$ cat src/rtl/fifo_pkg.sv
// Shared helpers for the FIFO family: depth derivation, parameter legality and pointer distance.
package fifo_pkg;

    function automatic int fifo_depth(input int addr_w);
        return 1 << addr_w;
    endfunction

    function automatic bit fifo_params_ok(input int addr_w, input int afull_th, input int aempty_th);
        return (afull_th >= 1) && (afull_th <= fifo_depth(addr_w)) &&
               (aempty_th >= 0) && (aempty_th <= fifo_depth(addr_w) - 1);
    endfunction

    // Pointers carry one extra wrap bit, so the distance is taken modulo 2**(addr_w+1).
    function automatic logic [31:0] ptr_distance(input logic [31:0] wptr, input logic [31:0] rptr,
                                                 input int addr_w);
        logic [31:0] mask;
        mask = (32'd1 << (addr_w + 1)) - 32'd1;
        return (wptr - rptr) & mask;
    endfunction

endpackage

$ cat src/rtl/fifo_mem_2p.sv
// DEPTH x DATA_W storage array: one synchronous write port, one asynchronous read port.
module fifo_mem_2p
    import fifo_pkg::*;
#(
    parameter int DATA_W = 8,
    parameter int ADDR_W = 4
) (
    input  logic              clk,
    input  logic              we_i,
    input  logic [ADDR_W-1:0] waddr_i,
    input  logic [DATA_W-1:0] wdata_i,
    input  logic [ADDR_W-1:0] raddr_i,
    output logic [DATA_W-1:0] rdata_o
);

    localparam int DEPTH = fifo_depth(ADDR_W);

    logic [DATA_W-1:0] mem_q [DEPTH];

    always_ff @(posedge clk) begin
        if (we_i) begin
            mem_q[waddr_i] <= wdata_i;
        end
    end

    assign rdata_o = mem_q[raddr_i];

endmodule

$ cat src/rtl/sync_fifo_param.sv
// Single-clock FIFO with selectable registered or first-word-fall-through read, fill count,
// synchronous flush and sticky overflow/underflow flags.
module sync_fifo_param
    import fifo_pkg::*;
#(
    parameter int DATA_W    = 8,
    parameter int ADDR_W    = 4,
    parameter int AFULL_TH  = 12,
    parameter int AEMPTY_TH = 2,
    parameter int FWFT      = 0
) (
    input  logic              clk,
    input  logic              rst_n,
    input  logic              winc,
    input  logic [DATA_W-1:0] wr_data,
    input  logic              rinc,
    input  logic              flush,
    output logic [DATA_W-1:0] rd_data,
    output logic              wfull,
    output logic              rempty,
    output logic              walmost_full,
    output logic              ralmost_empty,
    output logic [ADDR_W:0]   fill_cnt,
    output logic              overflow,
    output logic              underflow
);

    if (!fifo_params_ok(ADDR_W, AFULL_TH, AEMPTY_TH)) begin : g_param_err
        $fatal(1, "sync_fifo_param: AFULL_TH or AEMPTY_TH out of range");
    end

    localparam logic [ADDR_W:0] PTR_ONE   = {{ADDR_W{1'b0}}, 1'b1};
    localparam logic [ADDR_W:0] AFULL_V   = (ADDR_W + 1)'(AFULL_TH);
    localparam logic [ADDR_W:0] AEMPTY_V  = (ADDR_W + 1)'(AEMPTY_TH);

    logic [ADDR_W:0]   wptr_q, wptr_d;
    logic [ADDR_W:0]   rptr_q, rptr_d;
    logic              ovf_q, ovf_d;
    logic              udf_q, udf_d;
    logic              wr_acc, rd_acc;
    logic [DATA_W-1:0] mem_rdata;

    assign rempty        = (wptr_q == rptr_q);
    assign wfull         = (wptr_q[ADDR_W] != rptr_q[ADDR_W]) &&
                           (wptr_q[ADDR_W-1:0] == rptr_q[ADDR_W-1:0]);
    assign fill_cnt      = (ADDR_W + 1)'(ptr_distance(32'(wptr_q), 32'(rptr_q), ADDR_W));
    assign walmost_full  = (fill_cnt >= AFULL_V);
    assign ralmost_empty = (fill_cnt <= AEMPTY_V);
    assign overflow      = ovf_q;
    assign underflow     = udf_q;

    // Acceptance uses pre-edge flags; flush drops both accesses silently.
    assign wr_acc = winc && !wfull && !flush;
    assign rd_acc = rinc && !rempty && !flush;

    always_comb begin
        wptr_d = wptr_q;
        rptr_d = rptr_q;
        ovf_d  = ovf_q;
        udf_d  = udf_q;
        if (flush) begin
            wptr_d = '0;
            rptr_d = '0;
            ovf_d  = 1'b0;
            udf_d  = 1'b0;
        end else begin
            if (wr_acc)         wptr_d = wptr_q + PTR_ONE;
            if (rd_acc)         rptr_d = rptr_q + PTR_ONE;
            if (winc && wfull)  ovf_d  = 1'b1;
            if (rinc && rempty) udf_d  = 1'b1;
        end
    end

    always_ff @(posedge clk or negedge rst_n) begin
        if (!rst_n) begin
            wptr_q <= '0;
            rptr_q <= '0;
            ovf_q  <= 1'b0;
            udf_q  <= 1'b0;
        end else begin
            wptr_q <= wptr_d;
            rptr_q <= rptr_d;
            ovf_q  <= ovf_d;
            udf_q  <= udf_d;
        end
    end

    fifo_mem_2p #(
        .DATA_W (DATA_W),
        .ADDR_W (ADDR_W)
    ) u_mem (
        .clk     (clk),
        .we_i    (wr_acc),
        .waddr_i (wptr_q[ADDR_W-1:0]),
        .wdata_i (wr_data),
        .raddr_i (rptr_q[ADDR_W-1:0]),
        .rdata_o (mem_rdata)
    );

    if (FWFT != 0) begin : g_fwft
        // Forced to zero while empty so reset and flush present a clean bus.
        assign rd_data = rempty ? '0 : mem_rdata;
    end else begin : g_reg_read
        logic [DATA_W-1:0] rd_q, rd_d;

        assign rd_d = rd_acc ? mem_rdata : rd_q;

        always_ff @(posedge clk or negedge rst_n) begin
            if (!rst_n) begin
                rd_q <= '0;
            end else begin
                rd_q <= rd_d;
            end
        end

        assign rd_data = rd_q;
    end

endmodule

$ cat config.mk
export PLATFORM = asap7
export DESIGN_NAME = sync_fifo_param
export DESIGN_NICKNAME = d
export VERILOG_FILES = /design/src/rtl/fifo_pkg.sv /design/src/rtl/fifo_mem_2p.sv /design/src/rtl/sync_fifo_param.sv
export SDC_FILE = /design/constraint.sdc
export NUM_CORES = 1
export LEC_CHECK = 0
export BUFFER_PORTS_ARGS = -buffer_cell BUFx4_ASAP7_75t_R
export CAP_MARGIN = 10
export CORE_MARGIN = 1
export CORE_UTILIZATION = 35
export CORNER = BC
export CTS_CLUSTER_DIAMETER = 25
export CTS_CLUSTER_SIZE = 25
export DETAILED_ROUTE_END_ITERATION = 8
export PLACE_DENSITY = 0.64
export SLEW_MARGIN = 20
export SYNTH_ARGS = -nofsm -noshare
export SYNTH_HDL_FRONTEND = slang
export SYNTH_SLANG_ARGS = --single-unit
export TNS_END_PERCENT = 1
$ cat constraint.sdc
# times in ps, capacitances in fF
create_clock -name clk -period 470 [get_ports clk]
set_clock_uncertainty 15 [all_clocks]
set_input_delay 0 -clock clk [delete_from_list [all_inputs] [get_ports clk]]
set_output_delay 0 -clock clk [all_outputs]
set_load 1 [all_outputs]
[After elaboration in Yosys (flattened, before gate mapping)]
Memories as Yosys holds them, arrays and structs flattened. A register that Yosys moved wholly into a read port is not among the register bits.
Index checks and enable logic that the tools add are counted.
Word-level totals
  memories kept: 1
  word-level logic and storage cells: 38
  memory bits (writable): 128
  ROM bits: 0
  register bits after elaboration: 12
  latch bits: 0
  output and inout bits: 19
  bits of input ports: 13
Memory list
  u_mem.mem_q: words 16, bits a word 8, rd ports 1, clocked after Yosys merged registers in 1, wr ports 1, line fifo_mem_2p.sv:18  | logic [DATA_W-1:0] mem_q [DEPTH];
Cells by class
  $lt $le $gt $ge: 2
  div/mod/pow operators: 0
  equality and inequality tests: 3
  reductions and logical operators: 15
  muxes and demuxes: 10
  $add $sub $neg: 3
  multiply operators: 0
  bitwise operators: 0
  shift operators: 0
Operators with widths (number)
  5-bit 2-to-1 mux: 4
  5-bit by 1-bit adder with 5-bit output (second input constant): 2
  2-bit nonzero test: 4
  1-bit logical AND: 7
  1-bit 2-to-1 mux: 6
  5-bit == test: 1
  5-bit by 4-bit greater-or-equal comparator with 1-bit output (second input constant): 1
  5-bit by 2-bit less-or-equal comparator with 1-bit output (second input constant): 1
  5-bit subtractor: 1
  4-bit == test: 1
  1-bit logical NOT: 4
  1-bit inequality test: 1

[Logic depth before layout (Yosys ltp)]
Gate-level depths: netlist (run 1).
  word-level depth: 7
  depth in mapped cells: 10

[By module]
Synthesis (run 1) repeated with hierarchy kept, for this count alone.
Unflattened totals
  cells, all modules: 820
  area total of the unflattened synthesis: 107.775 um2
By module, submodules not included
  fifo_mem_2p: cells each 694, seq. area each 37.325 um2, area each 90.250 um2, instances 1
  sync_fifo_param: cells each 126, seq. area each 7.582 um2, area each 17.525 um2, instances 1

[Worst setup path before layout (run 1)]
No wires, ideal clock.
  path kind: reg-to-reg
  start point: register wptr_q[1]
  end point: memory u_mem.mem_q[0][6]
  stages on the path, launching flop included: 10
  library setup time: 15.0 ps
  slack: 196.8 ps
  arrival: 243.2 ps
  cells stage by stage: DFFASRHQNx1 > BUFx6f > XOR2x2 > OR5x2 > AND3x4 > BUFx12f > AND5x2 > BUFx6f > NOR2x1 > AO21x2
Between the ends
  cells in the longest elaborated chain, start to end: 7
Ends and longest elaborated chain
  start: declaration: line sync_fifo_param.sv:36  | logic [ADDR_W:0] wptr_q, wptr_d;
  start signal: assignment: line sync_fifo_param.sv:81  | wptr_q <= wptr_d;
  4-bit == test: line sync_fifo_param.sv:45  | (wptr_q[ADDR_W-1:0] == rptr_q[ADDR_W-1:0]);
  1-bit logical AND: line sync_fifo_param.sv:44  | assign wfull = (wptr_q[ADDR_W] != rptr_q[ADDR_W]) &&
  1-bit logical NOT: line sync_fifo_param.sv:53  | assign wr_acc = winc && !wfull && !flush;
  1-bit logical AND (2 in series): line sync_fifo_param.sv:53
  1-bit 2-to-1 mux: line fifo_mem_2p.sv:21  | if (we_i) begin
  1-bit 2-to-1 mux (not written as such): line fifo_mem_2p.sv:22  | mem_q[waddr_i] <= wdata_i;
  end: declaration: line fifo_mem_2p.sv:18
Several ways; a longest one is shown, not always the timed one.

[Worst setup path after layout (run 1)]
  start point: register rptr_q[0]
  end point: output ralmost_empty
Between the ends
  cells in the longest elaborated chain, start to end: 2
Ends and longest elaborated chain
  start: declaration: line sync_fifo_param.sv:37  | logic [ADDR_W:0] rptr_q, rptr_d;
  start signal: assignment: line sync_fifo_param.sv:82  | rptr_q <= rptr_d;
  5-bit subtractor: line fifo_pkg.sv:18  | return (wptr - rptr) & mask;
  5-bit by 2-bit less-or-equal comparator with 1-bit output: line sync_fifo_param.sv:48  | assign ralmost_empty = (fill_cnt <= AEMPTY_V);
  end: declaration: line sync_fifo_param.sv:22  | output logic ralmost_empty,
No other way between the ends.

==> results of run 1 <==
[cell type report]
cell class                 instances  area (sq um)  share of cell area [%]
clock buffer                      23          5.06                    4.44
clock inverter                     4         0.598                   0.525
inverter                          22         0.991                   0.871
multi-input combinational        519          49.8                    43.8
sequential                       148          44.9                    39.4
tap                              126          3.67                    3.23
tie                               20         0.875                   0.768
timing repair buffer              96          7.93                    6.97
[state kept, by name (all words and copies together) (netlist names)]
| register | cells |
|---|---|
| overflow | 1 |
| wptr_q | 5 |
| rd_data | 8 |
| u_mem.mem_q | 128 |
| rptr_q | 5 |
| underflow | 1 |
[cells by family (layout without fill, tap and decap cells)]
family	after synthesis	after routing	share of synthesized area, %
AOI/OAI and AO/OA	247	247	23.3
xor gates and xnor gates	15	15	2.36
adders and majority gates	5	5	0.710
buffers and inverters	89	145	7.68
DFF	148	148	43.7
other	1	20	0.0426
and+or+nand+nor	252	252	22.2
[metal layers]
layer  up-vias  share of wire, %  track usage [%]
M1        2654                 -                -
M2        3614                43             16.7
M3         316                48             13.2
M4          25               7.5             1.77
M5           0               1.1             1.25
M6           0                 0                0
M7           -                 0                0
[power by group]
part	internal [mW]	total [mW]	switching, mW
combinational	0.202	0.349	0.148
clock	0.311	0.500	0.189
sequential	0.564	0.611	0.0465
[cells in the mapped netlist (4+ instances only)]
master       count
DFFHQNx1       128
OA211x2         14
AND4x2           6
OR4x1            4
AO21x2          12
AO22x1          21
AO221x1          8
OR3x1            9
OR2x2            7
MAJx2            4
BUFx6f          21
BUFx3           12
XNOR2x2          8
INVx1           21
AOI21x1          9
AND2x2          71
XOR2x2           6
AND3x1          14
AO21x1         178
NOR2x1         133
DFFASRHQNx1     20
BUFx2           30
[worst register-to-register path, delay by kind of cell (launching register included)]
kind	cells	stage delay [ps]
compound gates	1	14
xor+xnor	1	32
buf+inv	1	14
flops	1	76
simple gates	4	150
[timing repair]
item | in CTS | in global routing
hold buffers | 63 | 0
endpoints found under the hold margin | 168 | 0
setup buffers | 0 | 0
[per-stage QoR]
stage / hold WS, ps / instances / utilization [%] / area (sq um) / setup WS [ps]
final: 3.23 / 958 / 39.2 / 114 / 138
after global routing: 4.38 / 958 / 39.2 / 114 / 126
after CTS: 2.29 / 958 / 39.2 / 114 / 135
after detailed placement: -6.34 / 868 / 35.7 / 104 / 175
after global placement: -6.43 / 868 / 35.7 / 104 / 178
after floorplan: -31.9 / 776 / - / 104 / 197
[cell usage in the layout, fill, tap and decap left out, types with 2 or more instances in the layout]
cell type / count
AO21x1: 178
NOR2x1: 133
DFFHQNx1: 128
AND2x2: 71
BUFx2: 63
BUFx4: 32
AO22x1: 21
INVx1: 20
DFFASRHQNx1: 20
TIEHIx1: 20
BUFx10: 16
AND3x1: 14
OA211x2: 14
AO21x2: 12
OR3x1: 9
AOI21x1: 9
XNOR2x2: 8
AO221x1: 8
OR2x2: 7
XOR2x2: 6
AND4x2: 6
MAJx2: 4
OR4x1: 4
NAND2x1: 3
OA21x2: 3
BUFx12: 3
INVx2: 2
OAI21x1: 2
BUFx24: 2
INVx5: 2
BUFx3: 2
[how the worst max path moves through the flow]
stage                         end  startpoint  depth (start not counted)
4_1_cts             ralmost_empty   rptr_q[0]                          8
6_report            ralmost_empty   rptr_q[0]                          8
2_1_floorplan   u_mem.mem_q[0][6]   wptr_q[1]                          9
3_5_place_dp    u_mem.mem_q[5][4]   wptr_q[1]                          6
5_1_grt             ralmost_empty   rptr_q[0]                          8
3_3_place_gp   u_mem.mem_q[11][7]   wptr_q[1]                          6
==> impl_results.html, run 1 <==
<table>
<tr><th>Metric</th><th>Value</th></tr>
<tr><th colspan="2">Drt</th></tr>
<tr><td>Routed wl M4</td><td>149 um</td></tr>
<tr><td>Routed wire length</td><td>1990 um</td></tr>
<tr><td>Number of vias after detailed routing</td><td>6,609</td></tr>
<tr><td>Average wire length per cell after detail routing</td><td>2.08 um</td></tr>
<tr><td>Routed vias/inst</td><td>6.90</td></tr>
<tr><td>DRC Markers</td><td>0</td></tr>
<tr><td>Final ANT Viol Nets</td><td>0</td></tr>
<tr><td>Length of the first detailed-routing pass in iterations</td><td>4</td></tr>
<tr><td>M2 routed wirelength after detailed routing</td><td>866 um</td></tr>
<tr><td>M3 routed WL</td><td>953 um</td></tr>
<tr><td>DRC marker count from the first detailed-route iteration</td><td>149</td></tr>
<tr><th colspan="2">Setup path</th></tr>
<tr><td>Buffering stage count on the worst path with inverters included</td><td>2</td></tr>
<tr><td>CP top delay family</td><td>adder cells</td></tr>
<tr><td>FF-to-FF setup slack</td><td>162 ps</td></tr>
<tr><td>Slowest library cell on the worst path</td><td>DFFASRHQNx1</td></tr>
<tr><td>Most prevalent standard cell on the critical path</td><td>MAJx2</td></tr>
<tr><td>Biggest cell delay along the critical path</td><td>52 ps</td></tr>
<tr><td>Endpoint kind of the worst setup timing path</td><td>output pin</td></tr>
<tr><td>Critical register-to-register path endpoint</td><td>u_mem.mem_q[5][0]</td></tr>
<tr><td>Required time reported for the critical path endpoint</td><td>455 ps</td></tr>
<tr><td>Origin of the critical flop-to-flop path</td><td>wptr_q[1]</td></tr>
<tr><td>Crit-path max FO</td><td>30</td></tr>
<tr><td>Worst Path Arrival</td><td>317 ps</td></tr>
<tr><td>Critical path cell sequence</td><td>INVx2, AND2x2, FAx1, MAJx2, MAJx2, XOR2x2, NOR3x1, BUFx4</td></tr>
<tr><td>Category of the critical setup timing path</td><td>register to output pin</td></tr>
<tr><td>Type of element launching the critical path</td><td>register</td></tr>
<tr><td>Count of cells along the worst register-to-register path</td><td>7</td></tr>
<tr><th colspan="2">Synthesis</th></tr>
<tr><td>Synthesized instance count</td><td>757</td></tr>
<tr><td>Count of synthesis-stage warnings from yosys</td><td>1</td></tr>
<tr><td>Cells taking the most area after synthesis</td><td>DFFHQNx1 (36%), AO21x1 (15%), NOR2x1 (11%)</td></tr>
<tr><td>Cell area after technology mapping</td><td>103 sq um</td></tr>
<tr><td>Synthesis-stage register bit count</td><td>148</td></tr>
<tr><td>Post-Syn Area per Cell</td><td>0.136 sq um</td></tr>
<tr><td>Top_reg_cell synth</td><td>DFFHQNx1</td></tr>
<tr><td>Register area share after synthesis</td><td>43.7%</td></tr>
<tr><td>Synth area leader</td><td>DFFHQNx1</td></tr>
<tr><td>Area share of the largest cell type after synthesis</td><td>36.4%</td></tr>
<tr><td>Share of async-settable or async-resettable flops after synthesis</td><td>13.5%</td></tr>
<tr><td>Synth cell types</td><td>36</td></tr>
<tr><th colspan="2">Global route</th></tr>
<tr><td>GRT Resource Usage Total</td><td>6.76%</td></tr>
<tr><td>Pin count of the biggest net entering global routing</td><td>68</td></tr>
<tr><td>Global-route wire length before repair</td><td>3120 um</td></tr>
<tr><td>Number of global-route vias before repair</td><td>5,833</td></tr>
<tr><td>Total congestion overflow</td><td>0</td></tr>
<tr><th colspan="2">Place</th></tr>
<tr><td>Detail Placement HPWL</td><td>1260 um</td></tr>
<tr><td>Last weighted congestion value of the routability-driven placer</td><td>0.551</td></tr>
<tr><td>Count of input and output buffers</td><td>31</td></tr>
<tr><th colspan="2">STA</th></tr>
<tr><td>Normalized max-slew margin</td><td>52.3%</td></tr>
<tr><td>Part of the cycle the worst path needs</td><td>70.6%</td></tr>
<tr><td>Count of final hold-check violations</td><td>0</td></tr>
<tr><td>Fmax</td><td>3010 MHz</td></tr>
<tr><td>Max Slew Vio Count</td><td>0</td></tr>
<tr><td>Finish-stage setup viols</td><td>0</td></tr>
<tr><td>Final min period</td><td>332 ps</td></tr>
<tr><td>Slew at the pin closest to its max-slew limit</td><td>153 ps</td></tr>
<tr><td>Summed negative setup slack over all endpoints</td><td>0 ps</td></tr>
<tr><td>Unrepaired setup endpoints after global routing</td><td>no</td></tr>
<tr><th colspan="2">Clocking</th></tr>
<tr><td>Clock Pin Slew Worst Setup and Hold Paths</td><td>12 ps</td></tr>
<tr><td>Resize count post-CTS</td><td>0</td></tr>
<tr><td>Clk Latency, worst-skew pair</td><td>63 ps</td></tr>
<tr><td>Root buffer cell</td><td>BUFx4</td></tr>
<tr><td>Clock tree from TritonCTS</td><td>done</td></tr>
<tr><td>H-Tree Level Count</td><td>4</td></tr>
<tr><td>Number of clock sinks</td><td>148</td></tr>
<tr><td>Buffer depth of the longest clock path</td><td>2</td></tr>
<tr><td>Clock buffer count from CTS</td><td>17</td></tr>
<tr><th colspan="2">Finish</th></tr>
<tr><td>Filler Cell Count</td><td>1,353</td></tr>
<tr><td>Post-synthesis to final-layout area growth</td><td>10.9%</td></tr>
<tr><td>Fin nets</td><td>838</td></tr>
<tr><td>Diode count</td><td>0</td></tr>
<tr><td>Share of layout cells above drive strength 1</td><td>31.1%</td></tr>
<tr><th colspan="2">Floorplanning</th></tr>
<tr><td>Die H</td><td>19.1 um</td></tr>
<tr><td>FP Rows</td><td>63</td></tr>
<tr><td>Floorplan core area</td><td>290 sq um</td></tr>
<tr><td>Boundary pin count</td><td>32</td></tr>
<tr><td>Die boundary width</td><td>19.1 um</td></tr>
<tr><td>Total Die Area</td><td>366 sq um</td></tr>
<tr><td>Initial Utilization</td><td>35.4%</td></tr>
<tr><th colspan="2">Min path</th></tr>
<tr><td>Worst min path class</td><td>input port to asynchronous set/reset pin</td></tr>
<tr><th colspan="2">Run</th></tr>
<tr><td>Max-cap viol count</td><td>0</td></tr>
<tr><th colspan="2">Status</th></tr>
<tr><td>Run status</td><td>finished clean</td></tr>
<tr><th colspan="2">Power</th></tr>
<tr><td>Power density relative to cell area</td><td>12,800 mW/mm^2</td></tr>
<tr><td>Leakage power</td><td>71.6 nW</td></tr>
<tr><td>Peak supply drop</td><td>3.60 mV</td></tr>
<tr><td>Total power draw</td><td>1.46 mW</td></tr>
</table>
No activity file was read; power rests on OpenSTA's default activity.
==> run 2, diff against run 1 <==
--- a/config.mk
+++ b/config.mk
@@ -13,7 +13,7 @@
 export CTS_CLUSTER_DIAMETER = 25
 export CTS_CLUSTER_SIZE = 25
 export DETAILED_ROUTE_END_ITERATION = 8
-export PLACE_DENSITY = 0.64
+export PLACE_DENSITY = 0.66
 export SLEW_MARGIN = 20
 export SYNTH_ARGS = -nofsm -noshare
 export SYNTH_HDL_FRONTEND = slang
==> constraint.sdc (replaced) <==
# times in ps, capacitances in fF
create_clock -name clk -period 290 [get_ports clk]
set_clock_uncertainty 15 [all_clocks]
set_input_delay 0 -clock clk [delete_from_list [all_inputs] [get_ports clk]]
set_output_delay 0 -clock clk [all_outputs]
set_load 1 [all_outputs]
==> run 2 against run 1 <==
First-iteration DRC count rose by 6.0%. Wire length rose by 3.1%. Register-to-register slack got worse by 150 ps. Via count up 3.3%. Sequential power increased by 61%. Utilization up 0.91 points. Critical path type unchanged. Critical endpoint is now walmost_full.
==> impl_results.html, run 2 (same netlist as run 1, synthesis figures left out) <==
<table>
<tr><th>Metric</th><th>Value</th></tr>
<tr><th colspan="2">STA</th></tr>
<tr><td>Part of the cycle the worst path needs</td><td>96.6%</td></tr>
<tr><td>Summed negative setup slack over all endpoints</td><td>0 ps</td></tr>
<tr><td>Fmax</td><td>3570 MHz</td></tr>
<tr><td>Count of final hold-check violations</td><td>0</td></tr>
<tr><td>Finish-stage setup viols</td><td>0</td></tr>
<tr><td>Max Slew Vio Count</td><td>0</td></tr>
<tr><td>Minimum setup slack in the final design</td><td>9.95 ps</td></tr>
<tr><td>Unrepaired setup endpoints after global routing</td><td>no</td></tr>
<tr><td>Smallest hold slack</td><td>4.16 ps</td></tr>
<tr><td>Final min period</td><td>280 ps</td></tr>
<tr><td>Slew at the pin closest to its max-slew limit</td><td>88.3 ps</td></tr>
<tr><td>Normalized max-slew margin</td><td>72.4%</td></tr>
<tr><th colspan="2">Setup path</th></tr>
<tr><td>Capture point of the worst path</td><td>walmost_full</td></tr>
<tr><td>Critical path origin</td><td>wptr_q[0]</td></tr>
<tr><td>Category of the critical setup timing path</td><td>register to output pin</td></tr>
<tr><td>Count of cells along the worst register-to-register path</td><td>9</td></tr>
<tr><td>Endpoint kind of the worst setup timing path</td><td>output pin</td></tr>
<tr><td>Origin of the critical flop-to-flop path</td><td>rptr_q[0]</td></tr>
<tr><td>Worst Path Arrival</td><td>265 ps</td></tr>
<tr><td>FF-to-FF setup slack</td><td>16 ps</td></tr>
<tr><td>Required time reported for the critical path endpoint</td><td>275 ps</td></tr>
<tr><td>Critical register-to-register path endpoint</td><td>rd_data[1]</td></tr>
<tr><td>Crit-path max FO</td><td>10</td></tr>
<tr><td>Type of element launching the critical path</td><td>register</td></tr>
<tr><th colspan="2">Power</th></tr>
<tr><td>Power density relative to cell area</td><td>20,200 mW/mm^2</td></tr>
<tr><td>Leakage power</td><td>74.9 nW</td></tr>
<tr><td>Peak supply drop</td><td>6.14 mV</td></tr>
<tr><th colspan="2">Drt</th></tr>
<tr><td>Average wire length per cell after detail routing</td><td>2.07 um</td></tr>
<tr><td>Final ANT Viol Nets</td><td>0</td></tr>
<tr><td>DRC marker count from the first detailed-route iteration</td><td>158</td></tr>
<tr><td>Number of vias after detailed routing</td><td>6,827</td></tr>
<tr><td>Routed vias/inst</td><td>6.89</td></tr>
<tr><td>Routed wire length</td><td>2050 um</td></tr>
<tr><td>Length of the first detailed-routing pass in iterations</td><td>3</td></tr>
<tr><td>DRC Markers</td><td>0</td></tr>
<tr><th colspan="2">Global route</th></tr>
<tr><td>Total congestion overflow</td><td>0</td></tr>
<tr><td>Pin count of the biggest net entering global routing</td><td>36</td></tr>
<tr><td>Global-route wire length before repair</td><td>3220 um</td></tr>
<tr><td>Number of global-route vias before repair</td><td>6,138</td></tr>
<tr><td>GRT Resource Usage Total</td><td>6.99%</td></tr>
<tr><th colspan="2">Floorplanning</th></tr>
<tr><td>Die H</td><td>19.1 um</td></tr>
<tr><td>Total Die Area</td><td>366 sq um</td></tr>
<tr><td>Initial Utilization</td><td>35.4%</td></tr>
<tr><td>Boundary pin count</td><td>32</td></tr>
<tr><td>FP Rows</td><td>63</td></tr>
<tr><td>Floorplan core area</td><td>290 sq um</td></tr>
<tr><td>Die boundary width</td><td>19.1 um</td></tr>
<tr><th colspan="2">Clocking</th></tr>
<tr><td>Number of clock sinks</td><td>148</td></tr>
<tr><td>Clock tree from TritonCTS</td><td>done</td></tr>
<tr><td>Clock Pin Slew Worst Setup and Hold Paths</td><td>12 ps</td></tr>
<tr><td>H-Tree Level Count</td><td>4</td></tr>
<tr><td>Clk Latency, worst-skew pair</td><td>63 ps</td></tr>
<tr><td>Buffer depth of the longest clock path</td><td>2</td></tr>
<tr><td>Root buffer cell</td><td>BUFx4</td></tr>
<tr><td>Clock buffer count from CTS</td><td>17</td></tr>
<tr><th colspan="2">Finish</th></tr>
<tr><td>Fin nets</td><td>867</td></tr>
<tr><td>Highest-count cells in the layout ignoring fill and taps</td><td>AO21x1 (178), NOR2x1 (133), DFFHQNx1 (128)</td></tr>
<tr><td>Post-synthesis to final-layout area growth</td><td>13.5%</td></tr>
<tr><td>Largest Register</td><td>u_mem.mem_q</td></tr>
<tr><td>Final core utilization</td><td>40.1%</td></tr>
<tr><td>Diode count</td><td>0</td></tr>
<tr><td>Share of layout cells above drive strength 1</td><td>33.9%</td></tr>
<tr><td>Number of flip-flops in the largest register</td><td>128</td></tr>
<tr><td>Most common cell after layout, fill and taps aside</td><td>AO21x1</td></tr>
<tr><th colspan="2">Min path</th></tr>
<tr><td>Worst min path class</td><td>input port to asynchronous set/reset pin</td></tr>
<tr><th colspan="2">Place</th></tr>
<tr><td>Pre-CTS WS</td><td>30.8 ps</td></tr>
<tr><td>Last weighted congestion value of the routability-driven placer</td><td>0.556</td></tr>
<tr><td>Detail Placement HPWL</td><td>1290 um</td></tr>
<tr><td>Count of input and output buffers</td><td>31</td></tr>
<tr><th colspan="2">Run</th></tr>
<tr><td>Max-cap viol count</td><td>0</td></tr>
<tr><th colspan="2">Status</th></tr>
<tr><td>Run status</td><td>finished clean</td></tr>
</table>
## run 2: cell types whose count changed in the layout (fill, tap and decap cells not counted), sizes merged
cell | before | now
BUF | 119 | 147
INV | 25 | 30
## run 2: layout make-up
class | count | area [sq um]
clock buffer | 22 | 4.34
tie | 20 | 0.875
tap | 126 | 3.67
clock inverter | 9 | 1.01
inverter | 22 | 1.05
timing repair buffer | 125 | 10.8
multi-input combinational | 519 | 49.9
fill | 1349 | 174
sequential | 148 | 44.9
## run 2: timing repair
item / CTS / global route
pin swaps: 3 / 4
hold endpoints to repair: 168 / 0
hold buffers: 63 / 0
cloned: 0 / 0
setup buffers: 4 / 4
endpoints found under the setup margin: 3 / 2
resized for setup: 4 / 4
## run 2: worst max-delay path, stage by stage, from the launching register on
cell and delay, ps:
DFFASRHQNx1 45, BUFx4f 21, AND2x4 18, FAx1 17, MAJx2 25, MAJx2 20
XOR2x2 27, AO21x1 14, BUFx4f 13
## run 2: worst min-delay path by stage
| stage | to | slack [ps] | start | cells after the start |
|---|---|---|---|---|
| final | overflow | 4 | rst_n | 7 |
| after global routing | overflow | 4 | rst_n | 7 |
| after CTS | overflow | 2 | rst_n | 7 |
| after detailed placement | overflow | -7 | rst_n | 1 |
| after global placement | overflow | -6 | rst_n | 1 |
| after floorplan | overflow | -32 | rst_n | 0 |
## run 2: metrics by stage
step / total power, mW / instances / instance area (sq um)
6_report: 2.35 / 991 / 117
5_1_grt: 2.42 / 991 / 117
4_1_cts: 2.35 / 987 / 116
3_5_place_dp: 1.58 / 889 / 106
3_3_place_gp: 1.58 / 889 / 106
2_1_floorplan: 1.45 / 776 / 104
## run 2: where the power goes
| group | internal [mW] | switching (mW) |
|---|---|---|
| combinational | 0.357 | 0.258 |
| clock | 0.435 | 0.322 |
| sequential | 0.914 | 0.0694 |
| total | 1.71 | 0.649 |
## run 2: metal layers
layer,vias to the layer above,track usage (%),routed length (um)
M7,-,0,0
M1,2716,-,-
M5,0,1.54,31
M2,3780,16.3,857
M3,298,14.2,1010
M6,0,0,0
M4,33,1.92,151
==> run 3, diff against run 2 <==
--- a/config.mk
+++ b/config.mk
@@ -13,7 +13,7 @@
 export CTS_CLUSTER_DIAMETER = 25
 export CTS_CLUSTER_SIZE = 25
 export DETAILED_ROUTE_END_ITERATION = 8
-export PLACE_DENSITY = 0.66
+export PLACE_DENSITY = 0.6
 export SLEW_MARGIN = 20
 export SYNTH_ARGS = -nofsm -noshare
 export SYNTH_HDL_FRONTEND = slang
==> run 3 against run 2 <==
First-iteration DRC count rose by 8.2%. Sequential power rose by 0.5%. Final area rose by 1.2%. Die area did not move. Sequential share of layout area fell by 0.44 points. Combinational power barely moved. Largest cell class unchanged. Highest routed layer unchanged.
==> impl_results.html, run 3 (same netlist as run 1, synthesis figures left out) <==
<table>
<tr><th>Metric</th><th>Value</th></tr>
<tr><th colspan="2">Global route</th></tr>
<tr><td>Pin count of the biggest net entering global routing</td><td>39</td></tr>
<tr><td>M4 track utilization from global routing</td><td>1.66%</td></tr>
<tr><td>Total congestion overflow</td><td>0</td></tr>
<tr><td>GRT Resource Usage Total</td><td>7.29%</td></tr>
<tr><td>Global-route wire length before repair</td><td>3300 um</td></tr>
<tr><td>Grt M2 use</td><td>17.7%</td></tr>
<tr><td>Global routing M3 resource utilization</td><td>14.3%</td></tr>
<tr><td>Number of global-route vias before repair</td><td>6,078</td></tr>
<tr><td>Peak-usage layer in the global routing report</td><td>M2</td></tr>
<tr><th colspan="2">Drt</th></tr>
<tr><td>Routed wl M4</td><td>139 um</td></tr>
<tr><td>Routed vias/inst</td><td>6.81</td></tr>
<tr><td>Number of vias after detailed routing</td><td>6,772</td></tr>
<tr><td>M2 routed wirelength after detailed routing</td><td>962 um</td></tr>
<tr><td>Routed wire length</td><td>2150 um</td></tr>
<tr><td>Average wire length per cell after detail routing</td><td>2.17 um</td></tr>
<tr><td>M3 routed WL</td><td>1020 um</td></tr>
<tr><td>DRC marker count from the first detailed-route iteration</td><td>171</td></tr>
<tr><td>Length of the first detailed-routing pass in iterations</td><td>4</td></tr>
<tr><td>DRC Markers</td><td>0</td></tr>
<tr><td>Final ANT Viol Nets</td><td>0</td></tr>
<tr><th colspan="2">Clocking</th></tr>
<tr><td>Clock Pin Slew Worst Setup and Hold Paths</td><td>13 ps</td></tr>
<tr><td>Clk Latency, worst-skew pair</td><td>63 ps</td></tr>
<tr><td>Clock tree from TritonCTS</td><td>done</td></tr>
<tr><td>Buffer depth of the longest clock path</td><td>2</td></tr>
<tr><td>Number of clock sinks</td><td>148</td></tr>
<tr><td>Root buffer cell</td><td>BUFx4</td></tr>
<tr><td>Clock buffer count from CTS</td><td>17</td></tr>
<tr><td>H-Tree Level Count</td><td>4</td></tr>
<tr><th colspan="2">Setup path</th></tr>
<tr><td>Count of cells along the worst register-to-register path</td><td>10</td></tr>
<tr><td>Origin of the critical flop-to-flop path</td><td>rptr_q[0]</td></tr>
<tr><td>Worst Path Arrival</td><td>322 ps</td></tr>
<tr><td>Required time reported for the critical path endpoint</td><td>330 ps</td></tr>
<tr><td>FF-to-FF setup slack</td><td>8 ps</td></tr>
<tr><td>Crit-path max FO</td><td>16</td></tr>
<tr><td>Critical register-to-register path endpoint</td><td>u_mem.mem_q[3][1]</td></tr>
<tr><td>Category of the critical setup timing path</td><td>register to register</td></tr>
<tr><td>Type of element launching the critical path</td><td>register</td></tr>
<tr><td>Endpoint kind of the worst setup timing path</td><td>register</td></tr>
<tr><th colspan="2">Power</th></tr>
<tr><td>Peak supply drop</td><td>7.89 mV</td></tr>
<tr><td>Leakage power</td><td>76.5 nW</td></tr>
<tr><td>Power density relative to cell area</td><td>21,100 mW/mm^2</td></tr>
<tr><th colspan="2">Finish</th></tr>
<tr><td>Largest Register</td><td>u_mem.mem_q</td></tr>
<tr><td>Number of flip-flops in the largest register</td><td>128</td></tr>
<tr><td>Filler Cell Count</td><td>1,419</td></tr>
<tr><td>Post-synthesis to final-layout area growth</td><td>14.8%</td></tr>
<tr><td>Fin nets</td><td>869</td></tr>
<tr><td>Diode count</td><td>0</td></tr>
<tr><td>Most common cell after layout, fill and taps aside</td><td>AO21x1</td></tr>
<tr><td>Highest-count cells in the layout ignoring fill and taps</td><td>AO21x1 (178), NOR2x1 (133), DFFHQNx1 (128)</td></tr>
<tr><td>Share of layout cells above drive strength 1</td><td>34.0%</td></tr>
<tr><td>Number of cells in the finished layout apart from fillers</td><td>994</td></tr>
<tr><th colspan="2">Floorplanning</th></tr>
<tr><td>Total Die Area</td><td>366 sq um</td></tr>
<tr><td>Initial Utilization</td><td>35.4%</td></tr>
<tr><td>Boundary pin count</td><td>32</td></tr>
<tr><td>Floorplan core area</td><td>290 sq um</td></tr>
<tr><td>Die boundary width</td><td>19.1 um</td></tr>
<tr><td>Die H</td><td>19.1 um</td></tr>
<tr><td>FP Rows</td><td>63</td></tr>
<tr><th colspan="2">STA</th></tr>
<tr><td>Count of final hold-check violations</td><td>0</td></tr>
<tr><td>Finish-stage setup viols</td><td>0</td></tr>
<tr><td>Part of the cycle the worst path needs</td><td>97.2%</td></tr>
<tr><td>Slew at the pin closest to its max-slew limit</td><td>83.2 ps</td></tr>
<tr><td>Fmax</td><td>3550 MHz</td></tr>
<tr><td>Normalized max-slew margin</td><td>74.0%</td></tr>
<tr><td>Minimum setup slack in the final design</td><td>8.24 ps</td></tr>
<tr><td>Final min period</td><td>282 ps</td></tr>
<tr><td>Max Slew Vio Count</td><td>0</td></tr>
<tr><th colspan="2">Place</th></tr>
<tr><td>Count of input and output buffers</td><td>31</td></tr>
<tr><td>Detail Placement HPWL</td><td>1360 um</td></tr>
<tr><td>Pre-CTS WS</td><td>28.3 ps</td></tr>
<tr><td>Cells after DPL</td><td>887</td></tr>
<tr><td>Last weighted congestion value of the routability-driven placer</td><td>0.546</td></tr>
<tr><th colspan="2">Min path</th></tr>
<tr><td>Worst min path class</td><td>input port to asynchronous set/reset pin</td></tr>
<tr><th colspan="2">Status</th></tr>
<tr><td>Run status</td><td>finished clean</td></tr>
<tr><th colspan="2">Run</th></tr>
<tr><td>Max-cap viol count</td><td>0</td></tr>
</table>
-- run 3: changes by cell type in the layout (fill, tap and decap cells not counted), sizes merged --
cell / change
BUF: +4
INV: -1
-- run 3: worst max-delay path: stages, from the launching register on --
cell and delay [ps]:
DFFASRHQNx1 45, BUFx3 17, BUFx3 13, XNOR2x1 18
INVx2 8, OR5x2 40, AND3x4 33, AND4x2 35
NOR2x1 13, AO21x1 13, BUFx2 13
-- run 3: layer usage --
layer / vias to the layer above / share of wire [%]
M7: - / 0
M6: 0 / 0
M5: 0 / 1.6
M4: 29 / 6.5
M3: 282 / 47
M2: 3741 / 45
M1: 2720 / -
-- run 3: worst max path at each step --
stage                          from           endpoint  slack [ps]
final                     rptr_q[0]  u_mem.mem_q[3][1]           8
after CTS                 rptr_q[1]      ralmost_empty           1
after detailed placement  rptr_q[4]  u_mem.mem_q[0][2]          28
after global placement    rptr_q[4]  u_mem.mem_q[0][2]          30
after global routing      rptr_q[1]       walmost_full        -0.6
after floorplan           wptr_q[1]  u_mem.mem_q[0][6]          17
-- run 3: stage by stage --
stage / utilization [%] / hold slack (ps) / cell area, sq um / power, mW / setup TNS (ps)
2_1_floorplan: - / -31.9 / 104 / 1.45 / 0
3_3_place_gp: 36.4 / -6.65 / 106 / 1.58 / 0
3_5_place_dp: 36.4 / -6.69 / 106 / 1.58 / 0
4_1_cts: 40.4 / 2.93 / 117 / 2.50 / 0
5_1_grt: 40.6 / 3.40 / 118 / 2.55 / -0.617
6_report: 40.6 / 4.27 / 118 / 2.49 / 0
-- run 3: layout make-up --
cell class                 instances  area (sq um)  share of cell area, %
inverter                          22          1.02                  0.866
tap                              126          3.67                   3.12
multi-input combinational        519          49.9                   42.3
timing repair buffer             127          11.0                   9.37
clock inverter                     8          1.06                  0.903
tie                               20         0.875                  0.742
clock buffer                      24          5.38                   4.57
sequential                       148          44.9                   38.1
-- run 3: what timing repair did --
item                                    4_1_cts  5_1_grt
resized for setup                             5        1
endpoints found under the setup margin        3        2
hold buffers                                 63        0
setup buffers                                 5        6
hold endpoints to repair                    168        0
gates cloned                                  1        0
pin swaps                                     3        5
-- run 3: power breakdown --
part | switching [mW] | internal, mW | total, mW
registers | 0.0744 | 0.914 | 0.988
clock network | 0.343 | 0.547 | 0.891
logic | 0.256 | 0.358 | 0.614
total | 0.673 | 1.82 | 2.49
